**src/rtl/m2m_addr_gen.sv**
```systemverilog
// Address generator for one side of a memory-to-memory transfer: loadable base,
// length, stride, circular mode, abort, and Busy/Last/Done status.
module m2m_addr_gen #(
  parameter int ADDR_W = 3,
  parameter int CNT_W  = 4
) (
  input  logic              clock,
  input  logic              Reset,
  input  logic              Start,
  input  logic [ADDR_W-1:0] BaseAddr,
  input  logic [CNT_W-1:0]  Len,
  input  logic [ADDR_W-1:0] Stride,
  input  logic              Wrap,
  input  logic              Inc,
  input  logic              Abort,
  output logic [ADDR_W-1:0] Addr,
  output logic [CNT_W-1:0]  Count,
  output logic              Busy,
  output logic              Last,
  output logic              Done
);

  typedef enum logic [1:0] {
    S_IDLE = 2'd0,
    S_RUN  = 2'd1,
    S_DONE = 2'd2
  } state_t;

  localparam logic [CNT_W-1:0]  CNT_ZERO  = {CNT_W{1'b0}};
  localparam logic [CNT_W-1:0]  CNT_ONE   = {{(CNT_W-1){1'b0}}, 1'b1};
  localparam logic [ADDR_W-1:0] ADDR_ZERO = {ADDR_W{1'b0}};

  state_t            state_q, state_d;
  logic [ADDR_W-1:0] addr_q, addr_d;
  logic [CNT_W-1:0]  cnt_q, cnt_d;
  logic [ADDR_W-1:0] base_q, base_d;
  logic [CNT_W-1:0]  len_q, len_d;
  logic [ADDR_W-1:0] stride_q, stride_d;
  logic              wrap_q, wrap_d;
  logic              last_s;

  // len_q is never zero while in RUN, so len_q-1 cannot underflow there.
  assign last_s = (state_q == S_RUN) && (cnt_q == (len_q - CNT_ONE));

  // Next-state and datapath update; Abort takes priority over Inc in RUN.
  always_comb begin
    state_d  = state_q;
    addr_d   = addr_q;
    cnt_d    = cnt_q;
    base_d   = base_q;
    len_d    = len_q;
    stride_d = stride_q;
    wrap_d   = wrap_q;
    case (state_q)
      S_IDLE: begin
        if (Start) begin
          if (Len != CNT_ZERO) begin
            base_d   = BaseAddr;
            len_d    = Len;
            stride_d = Stride;
            wrap_d   = Wrap;
            addr_d   = BaseAddr;
            cnt_d    = CNT_ZERO;
            state_d  = S_RUN;
          end else begin
            state_d = S_DONE;
          end
        end else begin
          state_d = S_IDLE;
        end
      end
      S_RUN: begin
        if (Abort) begin
          state_d = S_IDLE;
        end else if (Inc) begin
          if (!last_s) begin
            addr_d = addr_q + stride_q;
            cnt_d  = cnt_q + CNT_ONE;
          end else if (wrap_q) begin
            addr_d = base_q;
            cnt_d  = CNT_ZERO;
          end else begin
            state_d = S_DONE;
          end
        end else begin
          state_d = S_RUN;
        end
      end
      S_DONE: begin
        state_d = S_IDLE;
      end
      default: begin
        state_d = S_IDLE;
      end
    endcase
  end

  // State and datapath registers, cleared asynchronously.
  always_ff @(posedge clock or posedge Reset) begin
    if (Reset) begin
      state_q  <= S_IDLE;
      addr_q   <= ADDR_ZERO;
      cnt_q    <= CNT_ZERO;
      base_q   <= ADDR_ZERO;
      len_q    <= CNT_ZERO;
      stride_q <= ADDR_ZERO;
      wrap_q   <= 1'b0;
    end else begin
      state_q  <= state_d;
      addr_q   <= addr_d;
      cnt_q    <= cnt_d;
      base_q   <= base_d;
      len_q    <= len_d;
      stride_q <= stride_d;
      wrap_q   <= wrap_d;
    end
  end

  assign Addr  = addr_q;
  assign Count = cnt_q;
  assign Busy  = (state_q == S_RUN);
  assign Done  = (state_q == S_DONE);
  assign Last  = last_s;

endmodule

```
**config.mk**
```make
export PLATFORM = ihp-sg13g2
export DESIGN_NAME = m2m_addr_gen
export DESIGN_NICKNAME = d
export VERILOG_FILES = /design/src/rtl/m2m_addr_gen.sv
export SDC_FILE = /design/constraint.sdc
export NUM_CORES = 1
export LEC_CHECK = 0
export BUFFER_PORTS_ARGS = -buffer_cell sg13g2_buf_2
export CAP_MARGIN = 20
export CORE_UTILIZATION = 49
export DETAILED_ROUTE_END_ITERATION = 7
export PLACE_DENSITY = 0.77
export SLEW_MARGIN = 10
export SYNTH_ARGS = -nofsm -noshare
export SYNTH_HDL_FRONTEND = slang
export SYNTH_SLANG_ARGS = --single-unit
```
**constraint.sdc**
```tcl
create_clock -name clock -period 1.25 [get_ports clock]
set_input_delay 0 -clock clock [delete_from_list [all_inputs] [get_ports clock]]
set_output_delay 0 -clock clock [all_outputs]
set_load 0.05 [all_outputs]
```
==> Flow_metrics.wiki, run 1 <==
{| class="wikitable"
! Metric !! Value
|-
| Clock tree root driver cell || buf_2
|-
| Cell count after synthesis || 109
|-
| Post-layout net count || around 180
|-
| Final critical path time including I/O delays and setup || about 1300 ps
|-
| Setup violators final || 2
|-
| Area leader, netlist || dfrbpq_1
|-
| Unrepaired setup endpoints after global routing || true
|-
| Largest clock skew in the final design || approximately 2.7 ps
|-
| Largest net degree at the start of global routing || 9
|-
| Crit path capture || Addr[2]$_DFFE_PP0P_
|-
| Xor/xnor cell area share of the yosys netlist || 5.17%
|-
| Unique masters post-synth || 26
|-
| Area contributors post-synth || dfrbpq_1, mux2_1, o21ai_1
|-
| Final hold violations || 0
|-
| Via count of the first global-routing pass || 963
|-
| Number of antenna violations at the first check in global routing || 0
|-
| Post-Route Setup TNS || -21.6 ps
|-
| Clock Sinks || 20
|-
| Iteration-0 DRC count of the detailed router || 77
|-
| Largest fanout of any net on the critical path || 4
|-
| Fraction of layout instances using a drive strength above 1 || a little over a quarter
|-
| Number of search-and-repair iterations in the first detailed-routing pass || 4
|-
| Floorplan Core Area || roughly 3800 µm²
|-
| Slew @ Worst Pin || 416 ps
|-
| Max Buffers Root-to-Sink || 2
|-
| Area of the multi-input gates || approximately 910 µm²
|-
| Gpl congestion || between 0.4 and 0.5
|-
| DRC violation count after routing || 0
|-
| Data arrival at the endpoint of the critical path || roughly 1400 ps
|-
| Number of tap cells added at floorplan || 0
|-
| Port Buffer Count || 25
|-
| Total of fill cells in the finished design || about 180
|-
| Max Transition Viols Final || 0
|-
| Reg-to-reg startpoint || Count[3]$_DFFE_PP0P_
|-
| CP required || approximately 1300 ps
|-
| Placed cell count || roughly 140
|-
| Remaining global-route overflow || 0
|-
| Synth warn || 1
|-
| Mux cell area share after synthesis || about 11%
|-
| Simple-gate portion of the synthesized area || approximately 17%
|-
| R2r endpoint || Addr[2]$_DFFE_PP0P_
|-
| Final HPWL DP || approximately 3000 µm
|-
| Worst hold margin || 45.7 ps
|-
| Antenna Nets Post-Route || 0
|-
| Power consumption || 2.61 mW
|-
| Antenna diode instance count || 0
|-
| Fmax || between 0.7 and 0.8 GHz
|-
| Initial core utilization || about half
|-
| Worst supply voltage drop on vdd || 0.0140 V
|-
| Reg2Reg Setup Slack || -20 ps
|-
| Placement Rows || 16
|-
| Path type of the worst min-delay path || in2reg
|-
| Worst setup path class || reg2reg
|-
| Tot GR Track Use || 6.33%
|-
| Startpoint of the worst setup timing path || Count[3]$_DFFE_PP0P_
|-
| Sum of routed wire length over all layers || roughly 4000 µm
|-
| Status || complete, but fails checks
|-
| Worst reg-to-reg path cell count || 8
|-
| Post-route non-filler standard cell count || about 170
|-
| Detailed-route wire length per cell || between 20 and 25 µm
|-
| Signed area change from the synthesized netlist to the final layout || 30.9%
|-
| Post-synth net total || about 130
|-
| Combinational family with the most area after synthesis || simple AND/OR/NAND/NOR gates
|-
| Minimum setup slack after placement || approximately 6.6 ps
|-
| Die ar. || a little under 10000 µm²
|-
| Complex-gate fraction of the synthesized area || 13.0%
|-
| Worst relative slew slack || about 83%
|-
| Violated checks || negative setup slack
|-
| Crit end category || register
|-
| Number of buffers inserted during clock tree synthesis || 5
|-
| Worst setup margin || -18.1 ps
|-
| Die width || 98.3 µm
|-
| Vias per cell || roughly 5.8
|-
| I/O pin count || 26
|-
| Total via count after detailed routing || 975
|-
| Synthesized area per cell || about 18 µm²
|-
| Leakage power of the design || between 90 and 100 nW
|-
| Height of the chip || roughly 98 µm
|-
| Clock Latency Late Sink || roughly 190 ps
|-
| Max Cap Viol || 0
|-
| Share of synthesized area occupied by flip-flops and latches || around half
|-
| Max-fanout violation count || 0
|-
| Most used flip-flop cell after synthesis || dfrbpq_1
|-
| Sequential cell area in the final layout || around 990 µm²
|-
| Final period utilization || 101%
|-
| Maximum level of the CTS H-tree || 2
|-
| Synth Cell Area || 1960 µm²
|-
| Share of the synthesized area in the top cell type || between 40% and 50%
|-
| Global-route wire length before repair || about 6300 µm
|-
| TritonCTS clock tree || built
|-
| Clock Pin Slew Worst Setup and Hold Paths || 60 ps
|-
| Power Density || roughly 1000 nW/µm²
|-
| Number of synthesized register bits || 20
|-
| Launching element type of the critical path || register
|}
==> metal layers <==
layer	GRT usage [%]	share of wire, %	up-vias	wire (µm)
Metal1	-	-	516	-
Metal2	18.6	61	439	2440
Metal3	8.12	36	20	1450
Metal4	0	2.9	0	117
Metal5	0	0	-	0
==> area by class of cell <==
type / instances / area share [%]
Inverter: 7 / 1.48
Multi-Input combinational cell: 79 / 35.4
Sequential cell: 20 / 38.4
Clock buffer: 8 / 2.61
Timing Repair Buffer: 54 / 22.1
==> worst min path at each step <==
stage / cells after the start / from / slack, ps / end
2_1_floorplan: 1 / Inc / 80 / state_q[0]$_DFFE_PP0P_
3_3_place_gp: 2 / Inc / 160 / state_q[0]$_DFFE_PP0P_
3_5_place_dp: 3 / BaseAddr[0] / 180 / base_q[0]$_DFFE_PP0P_
4_1_cts: 2 / Stride[1] / 7 / stride_q[1]$_DFFE_PP0P_
5_1_grt: 3 / BaseAddr[1] / 30 / base_q[1]$_DFFE_PP0P_
6_report: 3 / BaseAddr[1] / 50 / base_q[1]$_DFFE_PP0P_
==> cells in the mapped netlist, types with 2 or more instances <==
cell      number
and2_1         4
nand2_1        3
nand2b_1       4
nand3_1        5
nor2b_1        4
or2_2          3
xor2_1         2
dfrbpq_1      20
xnor2_1        5
a21o_1         2
a22oi_1        7
a21oi_1        6
mux2_1        12
inv_1          7
nor2_1         4
o21ai_1       11
==> layout by cell type (no fill, tap or decap), types with 5 or more instances in the layout <==
cell type,count
dfrbpq_2,5
inv_1,7
xnor2_1,5
buf_2,33
buf_1,16
a22oi_1,7
nand3_1,5
o21ai_1,11
a21oi_1,6
mux2_1,12
dlygate4sd3_1,12
dfrbpq_1,15
==> what timing repair did <==
action | in CTS | in global routing
hold buffers | 11 | 1
pin swaps | 1 | 7
resized for setup | 4 | 4
endpoints found under the hold margin | 11 | 1
endpoints found under the setup margin | 2 | 8
setup buffers | 3 | 3
==> logic make-up after synthesis <==
kind of cell / count (synthesis)
buffers and inverters: 10
AOI/OAI and AO/OA: 26
xor gates and xnor gates: 7
muxes: 12
DFF: 20
and+or+nand+nor: 34
==> where the power goes <==
| part | switching, mW | internal [mW] |
|---|---|---|
| Sequential | 0.135 | 1.17 |
| Combinational | 0.575 | 0.481 |
| Clock | 0.139 | 0.106 |
==> state kept, by name (all words and copies together), names as in the netlist <==
signal,cells
wrap_q,1
Addr,3
base_q,3
len_q,4
state_q,2
Count,4
stride_q,3
==> critical path: stages (launching register included) <==
cell and delay [ps]:
dfrbpq_2 210, xnor2_1 140, mux2_1 200, o21ai_1 120
buf_2 120, nand2_2 90, buf_2 110, a22oi_1 90
o21ai_1 70
==> through the flow <==
stage	util, %	area (µm²)
after CTS	66.5	2530
final	67.7	2570
after global routing	67.7	2570
after detailed placement	58.9	2240
after floorplan	-	1970
after global placement	58.9	2240
(Power assumes the default switching activity.)
==> run 2, diff against run 1 <==
--- a/config.mk
+++ b/config.mk
@@ -7,9 +7,12 @@
 export LEC_CHECK = 0
 export BUFFER_PORTS_ARGS = -buffer_cell sg13g2_buf_2
 export CAP_MARGIN = 20
-export CORE_UTILIZATION = 49
+export CELL_PAD_IN_SITES_DETAIL_PLACEMENT = 1
+export CELL_PAD_IN_SITES_GLOBAL_PLACEMENT = 2
+export CORE_UTILIZATION = 32
 export DETAILED_ROUTE_END_ITERATION = 7
-export PLACE_DENSITY = 0.77
+export PLACE_DENSITY_LB_ADDON = 0.1
+export RECOVER_POWER = 100
 export SLEW_MARGIN = 10
 export SYNTH_ARGS = -nofsm -noshare
 export SYNTH_HDL_FRONTEND = slang
==> Flow_metrics.wiki, run 2 (same netlist as run 1, synthesis figures left out) <==
{| class="wikitable"
! Metric !! Value
|-
| Sequential power share || 46.7% (-3.4 points)
|-
| Largest incremental delay on the critical path || 200 ps (about the same)
|-
| Total via count after detailed routing || 997 (+2.3%)
|-
| Placement Rows || 20 (+4)
|-
| Antenna Nets Post-Route || 0 (unchanged)
|-
| R2r endpoint || Addr[1]$_DFFE_PP0P_
|-
| Vias per cell || 5.76 (-0.70%)
|-
| Path type of the worst min-delay path || in2reg
|-
| Metal3 Wirelength || 1930 µm (+33%)
|-
| Max Cap Viol || 0 (unchanged)
|-
| Switching share of power || 31.9% (-0.69 points)
|-
| Dpl cell area || 2240 µm² (unchanged)
|-
| Number of antenna violations at the first check in global routing || 0 (unchanged)
|-
| P_int || 1.89 mW (+7.4%)
|-
| Number of search-and-repair iterations in the first detailed-routing pass || 4 (unchanged)
|-
| Tot GR Track Use || 4.91% (-1.4 points)
|-
| Clock Latency Late Sink || 200 ps (about the same)
|-
| Post-route Metal2 wirelength || 2220 µm (-9.3%)
|-
| Data arrival at the endpoint of the critical path || 1320 ps (-30 ps)
|-
| Kind of cell adding the most delay to the critical path || compound AO/OA/AOI/OAI gates
|-
| Net switching power || 0.883 mW (+4.1%)
|-
| Final critical path time including I/O delays and setup || 1250 ps (-22.7 ps)
|-
| Die ar. || 12900 µm² (+33%)
|-
| Fmax || 0.803 GHz (+1.8%)
|-
| Final core utilization || 45.4% (-22 points)
|-
| DRC violation count after routing || 0 (unchanged)
|-
| Setup violators final || 0 (-2)
|-
| Final hold violations || 0 (unchanged)
|-
| Number of tap cells added at floorplan || 0 (unchanged)
|-
| Worst relative slew slack || 82.4% (-1.0 points)
|-
| Clock Sinks || 20 (unchanged)
|-
| Die width || 113 µm (+15%)
|-
| Reg-to-reg startpoint || Count[3]$_DFFE_PP0P_
|-
| TritonCTS clock tree || built
|-
| Startpoint of the worst setup timing path || Count[3]$_DFFE_PP0P_
|-
| Part of the total power dissipated in the clock network || 12.1% (+2.7 points)
|-
| I/O pin count || 26 (unchanged)
|-
| Port Buffer Count || 25 (unchanged)
|-
| Max Transition Viols Final || 0 (unchanged)
|-
| Gpl congestion || 0.487 (+3.2%)
|-
| Post-route cell area || 2670 µm² (+3.7%)
|-
| Max Buffers Root-to-Sink || 2 (unchanged)
|-
| Worst supply voltage drop on vdd || 0.00597 V (-57%)
|-
| Height of the chip || 113 µm (+15%)
|-
| Worst setup path class || reg2reg
|-
| Relative contribution of combinational cells to total power || 41.1% (+0.6 points)
|-
| Largest fanout of any net on the critical path || 4 (unchanged)
|-
| Remaining global-route overflow || 0 (unchanged)
|-
| Max-fanout violation count || 0 (unchanged)
|-
| Initial core utilization || 33.4% (-18 points)
|-
| Fraction of layout instances using a drive strength above 1 || 23.7% (-3.7 points)
|-
| Final period utilization || 99.6% (-1.8 points)
|-
| Maximum level of the CTS H-tree || 2 (unchanged)
|-
| Clock Pin Slew Worst Setup and Hold Paths || 40 ps (-20 ps)
|-
| Post-layout net count || 188 (+2.7%)
|-
| Antenna diode instance count || 0 (unchanged)
|-
| Reg2Reg Setup Slack || 5 ps (+20 ps)
|-
| Iteration-0 DRC count of the detailed router || 77 (unchanged)
|-
| Power Density || 1040 nW/µm² (+2.5%)
|-
| Largest net degree at the start of global routing || 9 (unchanged)
|-
| Floorplan Core Area || 5880 µm² (+55%)
|-
| Signed area change from the synthesized netlist to the final layout || 35.8%
|-
| Power consumption || 2.77 mW (+6.3%)
|-
| Sum of routed wire length over all layers || 4210 µm (+5.1%)
|-
| Bufs and invs on worst path || 2 (unchanged)
|-
| Final HPWL DP || 3040 µm (+2.3%)
|-
| Cell with the largest stage delay on the worst path || dfrbpq_2
|-
| Clock tree root driver cell || buf_4
|-
| Worst reg-to-reg path cell count || 8 (unchanged)
|-
| Number of buffers inserted during clock tree synthesis || 5 (unchanged)
|-
| Commonest non-fill, non-tap cell in the layout || buf_1
|-
| Via count of the first global-routing pass || 1055 (+9.6%)
|-
| Unrepaired setup endpoints after global routing || true
|-
| Crit end category || register
|-
| Slew @ Worst Pin || 442 ps (+25.9 ps)
|-
| Detailed-route wire length per cell || 24.4 µm (+2.0%)
|-
| Largest clock skew in the final design || 6.53 ps (+3.83 ps)
|-
| Worst Hold Depth || 2 (-1)
|-
| Status || finished clean
|-
| Cell with the most instances on the worst path || o21ai_1
|-
| Metal4 Wirelength || 66 µm (-44%)
|-
| Global-route wire length before repair || 6650 µm (+5.4%)
|-
| Min-Delay Startpoint || Len[3]
|-
| Most frequent cells in the layout || buf_1, buf_2, dfrbpq_1
|-
| Endpoint, Worst Hold || len_q[3]$_DFFE_PP0P_
|-
| CP required || 1330 ps (about the same)
|-
| List of cells traversed by the critical path || xnor2_1 -> mux2_1 -> o21ai_1 -> buf_2 -> nand2_2 -> buf_1 -> a22oi_1 -> o21ai_1
|-
| Leakage power of the design || 201 nW (+110%)
|-
| Launching element type of the critical path || register
|}
==> run 2: changes by cell type in the layout (fill, tap and decap cells not counted), sizes merged <==
cell | before | now
dlygate4sd3 | 12 | 11
buf | 50 | 56
==> run 2: worst max-delay path by stage <==
stage | end | slack, ps | cells past startpoint
global route | Last | -60 | 7
CTS | Last | -6 | 7
floorplan | Count[1]$_DFFE_PP0P_ | -40 | 7
detailed placement | Count[3]$_DFFE_PP0P_ | 5 | 7
global placement | Count[3]$_DFFE_PP0P_ | 60 | 7
finish | Addr[1]$_DFFE_PP0P_ | 5 | 8
==> run 2: area by class of cell <==
class | count | area [µm²]
clock buffers | 8 | 94.3
fillers | 412 | 3210
inverters | 7 | 38.1
flip-flops and latches | 20 | 989
multi-input cells | 79 | 924
repair buffers | 59 | 624
==> run 2: repair_timing <==
item	4_1_cts	5_1_grt
gates resized for setup	5	8
hold endpoints to repair	7	4
hold buffers	7	4
endpoints found under the setup margin	3	8
setup buffers	4	8
pin swaps	1	5
cloned	0	0
==> run 2: metrics by stage <==
stage	setup slack [ps]	instances	TNS, ps	hold slack, ps
2_1_floorplan	-39.3	109	-202	80.9
3_3_place_gp	55.7	142	0	170
3_5_place_dp	5.28	142	0	169
4_1_cts	-5.97	161	-5.97	1.03
5_1_grt	-64.0	173	-266	4.89
6_report	4.67	173	0	15.3
==> run 2: power groups by stage <==
stage          registers, mW  clock network, mW  logic (mW)
5_1_grt                 1.32              0.376        1.24
4_1_cts                 1.30              0.344        1.04
3_3_place_gp            1.30                  0       0.966
6_report                1.30              0.336        1.14
2_1_floorplan           1.44                  0       0.584
3_5_place_dp            1.31                  0       0.971
==> run 2: per-layer routing <==
layer   share of wire [%]  GRT usage [%]
Metal5                  0              0
Metal4                1.6              0
Metal3                 46           8.31
Metal2                 53           11.7
==> run 3, diff against run 2 <==
--- a/config.mk
+++ b/config.mk
@@ -8,8 +8,8 @@
 export BUFFER_PORTS_ARGS = -buffer_cell sg13g2_buf_2
 export CAP_MARGIN = 20
 export CELL_PAD_IN_SITES_DETAIL_PLACEMENT = 1
-export CELL_PAD_IN_SITES_GLOBAL_PLACEMENT = 2
-export CORE_UTILIZATION = 32
+export CELL_PAD_IN_SITES_GLOBAL_PLACEMENT = 1
+export CORE_UTILIZATION = 39
 export DETAILED_ROUTE_END_ITERATION = 7
 export PLACE_DENSITY_LB_ADDON = 0.1
 export RECOVER_POWER = 100
==> constraint.sdc (replaced) <==
create_clock -name clock -period 1.25 [get_ports clock]
set_input_delay 0.375 -clock clock [delete_from_list [all_inputs] [get_ports clock]]
set_output_delay 0.375 -clock clock [all_outputs]
set_load 0.05 [all_outputs]
==> Flow_metrics.wiki, run 3 (same netlist as run 1, synthesis figures left out) <==
{| class="wikitable"
! Metric !! Value
|-
| Min-Delay Startpoint || base_q[1]$_DFFE_PP0P_
|-
| Final hold violations || 0 (unchanged)
|-
| Worst setup margin || -202 ps (-207 ps)
|-
| Vias per cell || 5.70 (-1.0%)
|-
| Worst setup path class || reg2out
|-
| Power consumption || 2.66 mW (-4.2%)
|-
| Commonest non-fill, non-tap cell in the layout || buf_1
|-
| TritonCTS clock tree || built
|-
| Total of fill cells in the finished design || 338 (-18%)
|-
| Die width || 106 µm (-6.5%)
|-
| Global-route wire length before repair || 6270 µm (-5.7%)
|-
| Largest net degree at the start of global routing || 9 (unchanged)
|-
| Fraction of layout instances using a drive strength above 1 || 24.1% (+0.40 points)
|-
| Crit end category || primary output
|-
| Clock Latency Late Sink || 190 ps (about the same)
|-
| Iteration-0 DRC count of the detailed router || 28 (-64%)
|-
| Most frequent cells in the layout || buf_1, buf_2, dfrbpq_1
|-
| Cell with the largest stage delay on the worst path || dfrbpq_2
|-
| Final core utilization || 52.3% (+6.9 points)
|-
| Largest incremental delay on the critical path || 190 ps (about the same)
|-
| Gpl congestion || 0.475 (-2.5%)
|-
| Largest fanout of any net on the critical path || 2 (-2)
|-
| Number of buffers inserted during clock tree synthesis || 5 (unchanged)
|-
| Max-fanout violation count || 0 (unchanged)
|-
| Height of the chip || 106 µm (-6.5%)
|-
| Area of the multi-input gates || 924 µm² (unchanged)
|-
| Reg2Reg Setup Slack || -70 ps (-70 ps)
|-
| Launching element type of the critical path || register
|-
| Largest clock skew in the final design || 6.61 ps (+0.0771 ps)
|-
| Cts-stage hold buffer count || 0 (-7)
|-
| Die ar. || 11200 µm² (-13%)
|-
| Max Buffers Root-to-Sink || 2 (unchanged)
|-
| Clock tree root driver cell || buf_4
|-
| Floorplan Core Area || 4800 µm² (-18%)
|-
| Clock Pin Slew Worst Setup and Hold Paths || 40 ps (about the same)
|-
| I/O pin count || 26 (unchanged)
|-
| Number of tap cells added at floorplan || 0 (unchanged)
|-
| Clock Sinks || 20 (unchanged)
|-
| DRC violation count after routing || 0 (unchanged)
|-
| Antenna diode instance count || 0 (unchanged)
|-
| Status || complete, but fails checks
|-
| Post-route cell area || 2510 µm² (-5.8%)
|-
| Via count of the first global-routing pass || 1010 (-4.3%)
|-
| List of cells traversed by the critical path || xnor2_1 -> mux2_1 -> o21ai_1 -> nand2_2 -> nor2_2 -> buf_8
|-
| Worst hold margin || 312 ps (+296 ps)
|-
| Bufs and invs on worst path || 1 (-1)
|-
| Maximum level of the CTS H-tree || 2 (unchanged)
|-
| Detailed-route wire length per cell || 23.4 µm (-4.0%)
|-
| Metal2 global-route usage || 13.2% (+1.5 points)
|-
| Max Cap Viol || 0 (unchanged)
|-
| Metal3 track utilization from global routing || 8.24% (-0.069 points)
|-
| Endpoint, Worst Hold || base_q[1]$_DFFE_PP0P_
|-
| Most utilized layer in the global route result || Metal2
|-
| Slew @ Worst Pin || 306 ps (-136 ps)
|-
| Tot GR Track Use || 5.22% (+0.31 points)
|-
| Post-layout net count || 181 (-3.7%)
|-
| Max Transition Viols Final || 0 (unchanged)
|-
| Worst supply voltage drop on vdd || 0.00718 V (+20%)
|-
| Dpl cell area || 2380 µm² (+6.4%)
|-
| Number of antenna violations at the first check in global routing || 0 (unchanged)
|-
| Path type of the worst min-delay path || reg2reg
|-
| Kind of cell adding the most delay to the critical path || flip-flops
|-
| Final HPWL DP || 3140 µm (+3.3%)
|-
| Unrepaired setup endpoints after global routing || true
|-
| Antenna Nets Post-Route || 0 (unchanged)
|-
| Post-Route Setup TNS || -519 ps (-519 ps)
|-
| Initial core utilization || 40.9% (+7.5 points)
|-
| Worst Hold Depth || 1 (-1)
|-
| Final period utilization || 116% (+17 points)
|-
| Final critical path time including I/O delays and setup || 1450 ps (+207 ps)
|-
| Worst relative slew slack || 87.8% (+5.4 points)
|-
| Power Density || 1060 nW/µm² (+1.8%)
|-
| Metal4 layer usage reported by global route || 0% (unchanged)
|-
| Sum of routed wire length over all layers || 3880 µm (-7.9%)
|-
| Signed area change from the synthesized netlist to the final layout || 27.9%
|-
| Reg-to-reg startpoint || Count[3]$_DFFE_PP0P_
|-
| Violated checks || negative setup slack
|-
| Placement Rows || 18 (-10%)
|-
| Total via count after detailed routing || 947 (-5.0%)
|-
| Sequential cell area in the final layout || 985 µm² (-0.37%)
|-
| Data arrival at the endpoint of the critical path || 1080 ps (-240 ps)
|-
| CP required || 880 ps (-450 ps)
|-
| Fmax || 0.689 GHz (-14%)
|-
| Worst reg-to-reg path cell count || 9 (+1)
|-
| Port Buffer Count || 25 (unchanged)
|-
| Leakage power of the design || 140 nW (-31%)
|-
| Number of search-and-repair iterations in the first detailed-routing pass || 4 (unchanged)
|-
| Setup violators final || 8 (+8)
|-
| R2r endpoint || Count[3]$_DFFE_PP0P_
|-
| Remaining global-route overflow || 0 (unchanged)
|}
## run 3: through the flow
stage | setup slack (ps) | cells
final | -202 | 166
after global routing | -294 | 166
after CTS | -218 | 163
after detailed placement | -46.6 | 155
after global placement | -26.7 | 155
after floorplan | -223 | 109
## run 3: final cells by class
type                    instances  share of cell area [%]
inverters                       7                    2.02
flip-flops and latches         20                    39.2
clock buffers                   8                    3.75
multi-input cells              79                    36.8
repair buffers                 52                    18.3
## run 3: what timing repair did
item / CTS / global route
endpoints found under the hold margin: 0 / 0
resized for setup: 3 / 7
setup buffers: 0 / 3
setup endpoints to repair: 8 / 10
pin swaps: 3 / 4
## run 3: routing by layer
layer | part of all wire [%] | routed length, µm
Metal2 | 55 | 2120
Metal4 | 0.80 | 31
Metal5 | 0 | 0
Metal3 | 45 | 1730
## run 3: how the worst max path moves through the flow
stage                                 endpoint  cells after the start  slack, ps                 start
after floorplan                           Last                      5       -220  Count[3]$_DFFE_PP0P_
after global placement                    Last                      6        -30  len_q[3]$_DFFE_PP0P_
after detailed placement  Count[1]$_DFFE_PP0P_                      8        -50                Len[0]
after CTS                                 Last                      6       -220  Count[3]$_DFFE_PP0P_
after global routing                      Last                      6       -290  Count[3]$_DFFE_PP0P_
final                                     Last                      6       -200  Count[3]$_DFFE_PP0P_
## run 3: where the power goes
group	internal, mW	total, mW	switching, mW
Clock	0.174	0.315	0.141
Combinational	0.484	1.06	0.573
Sequential	1.17	1.28	0.114
Total	1.83	2.66	0.828
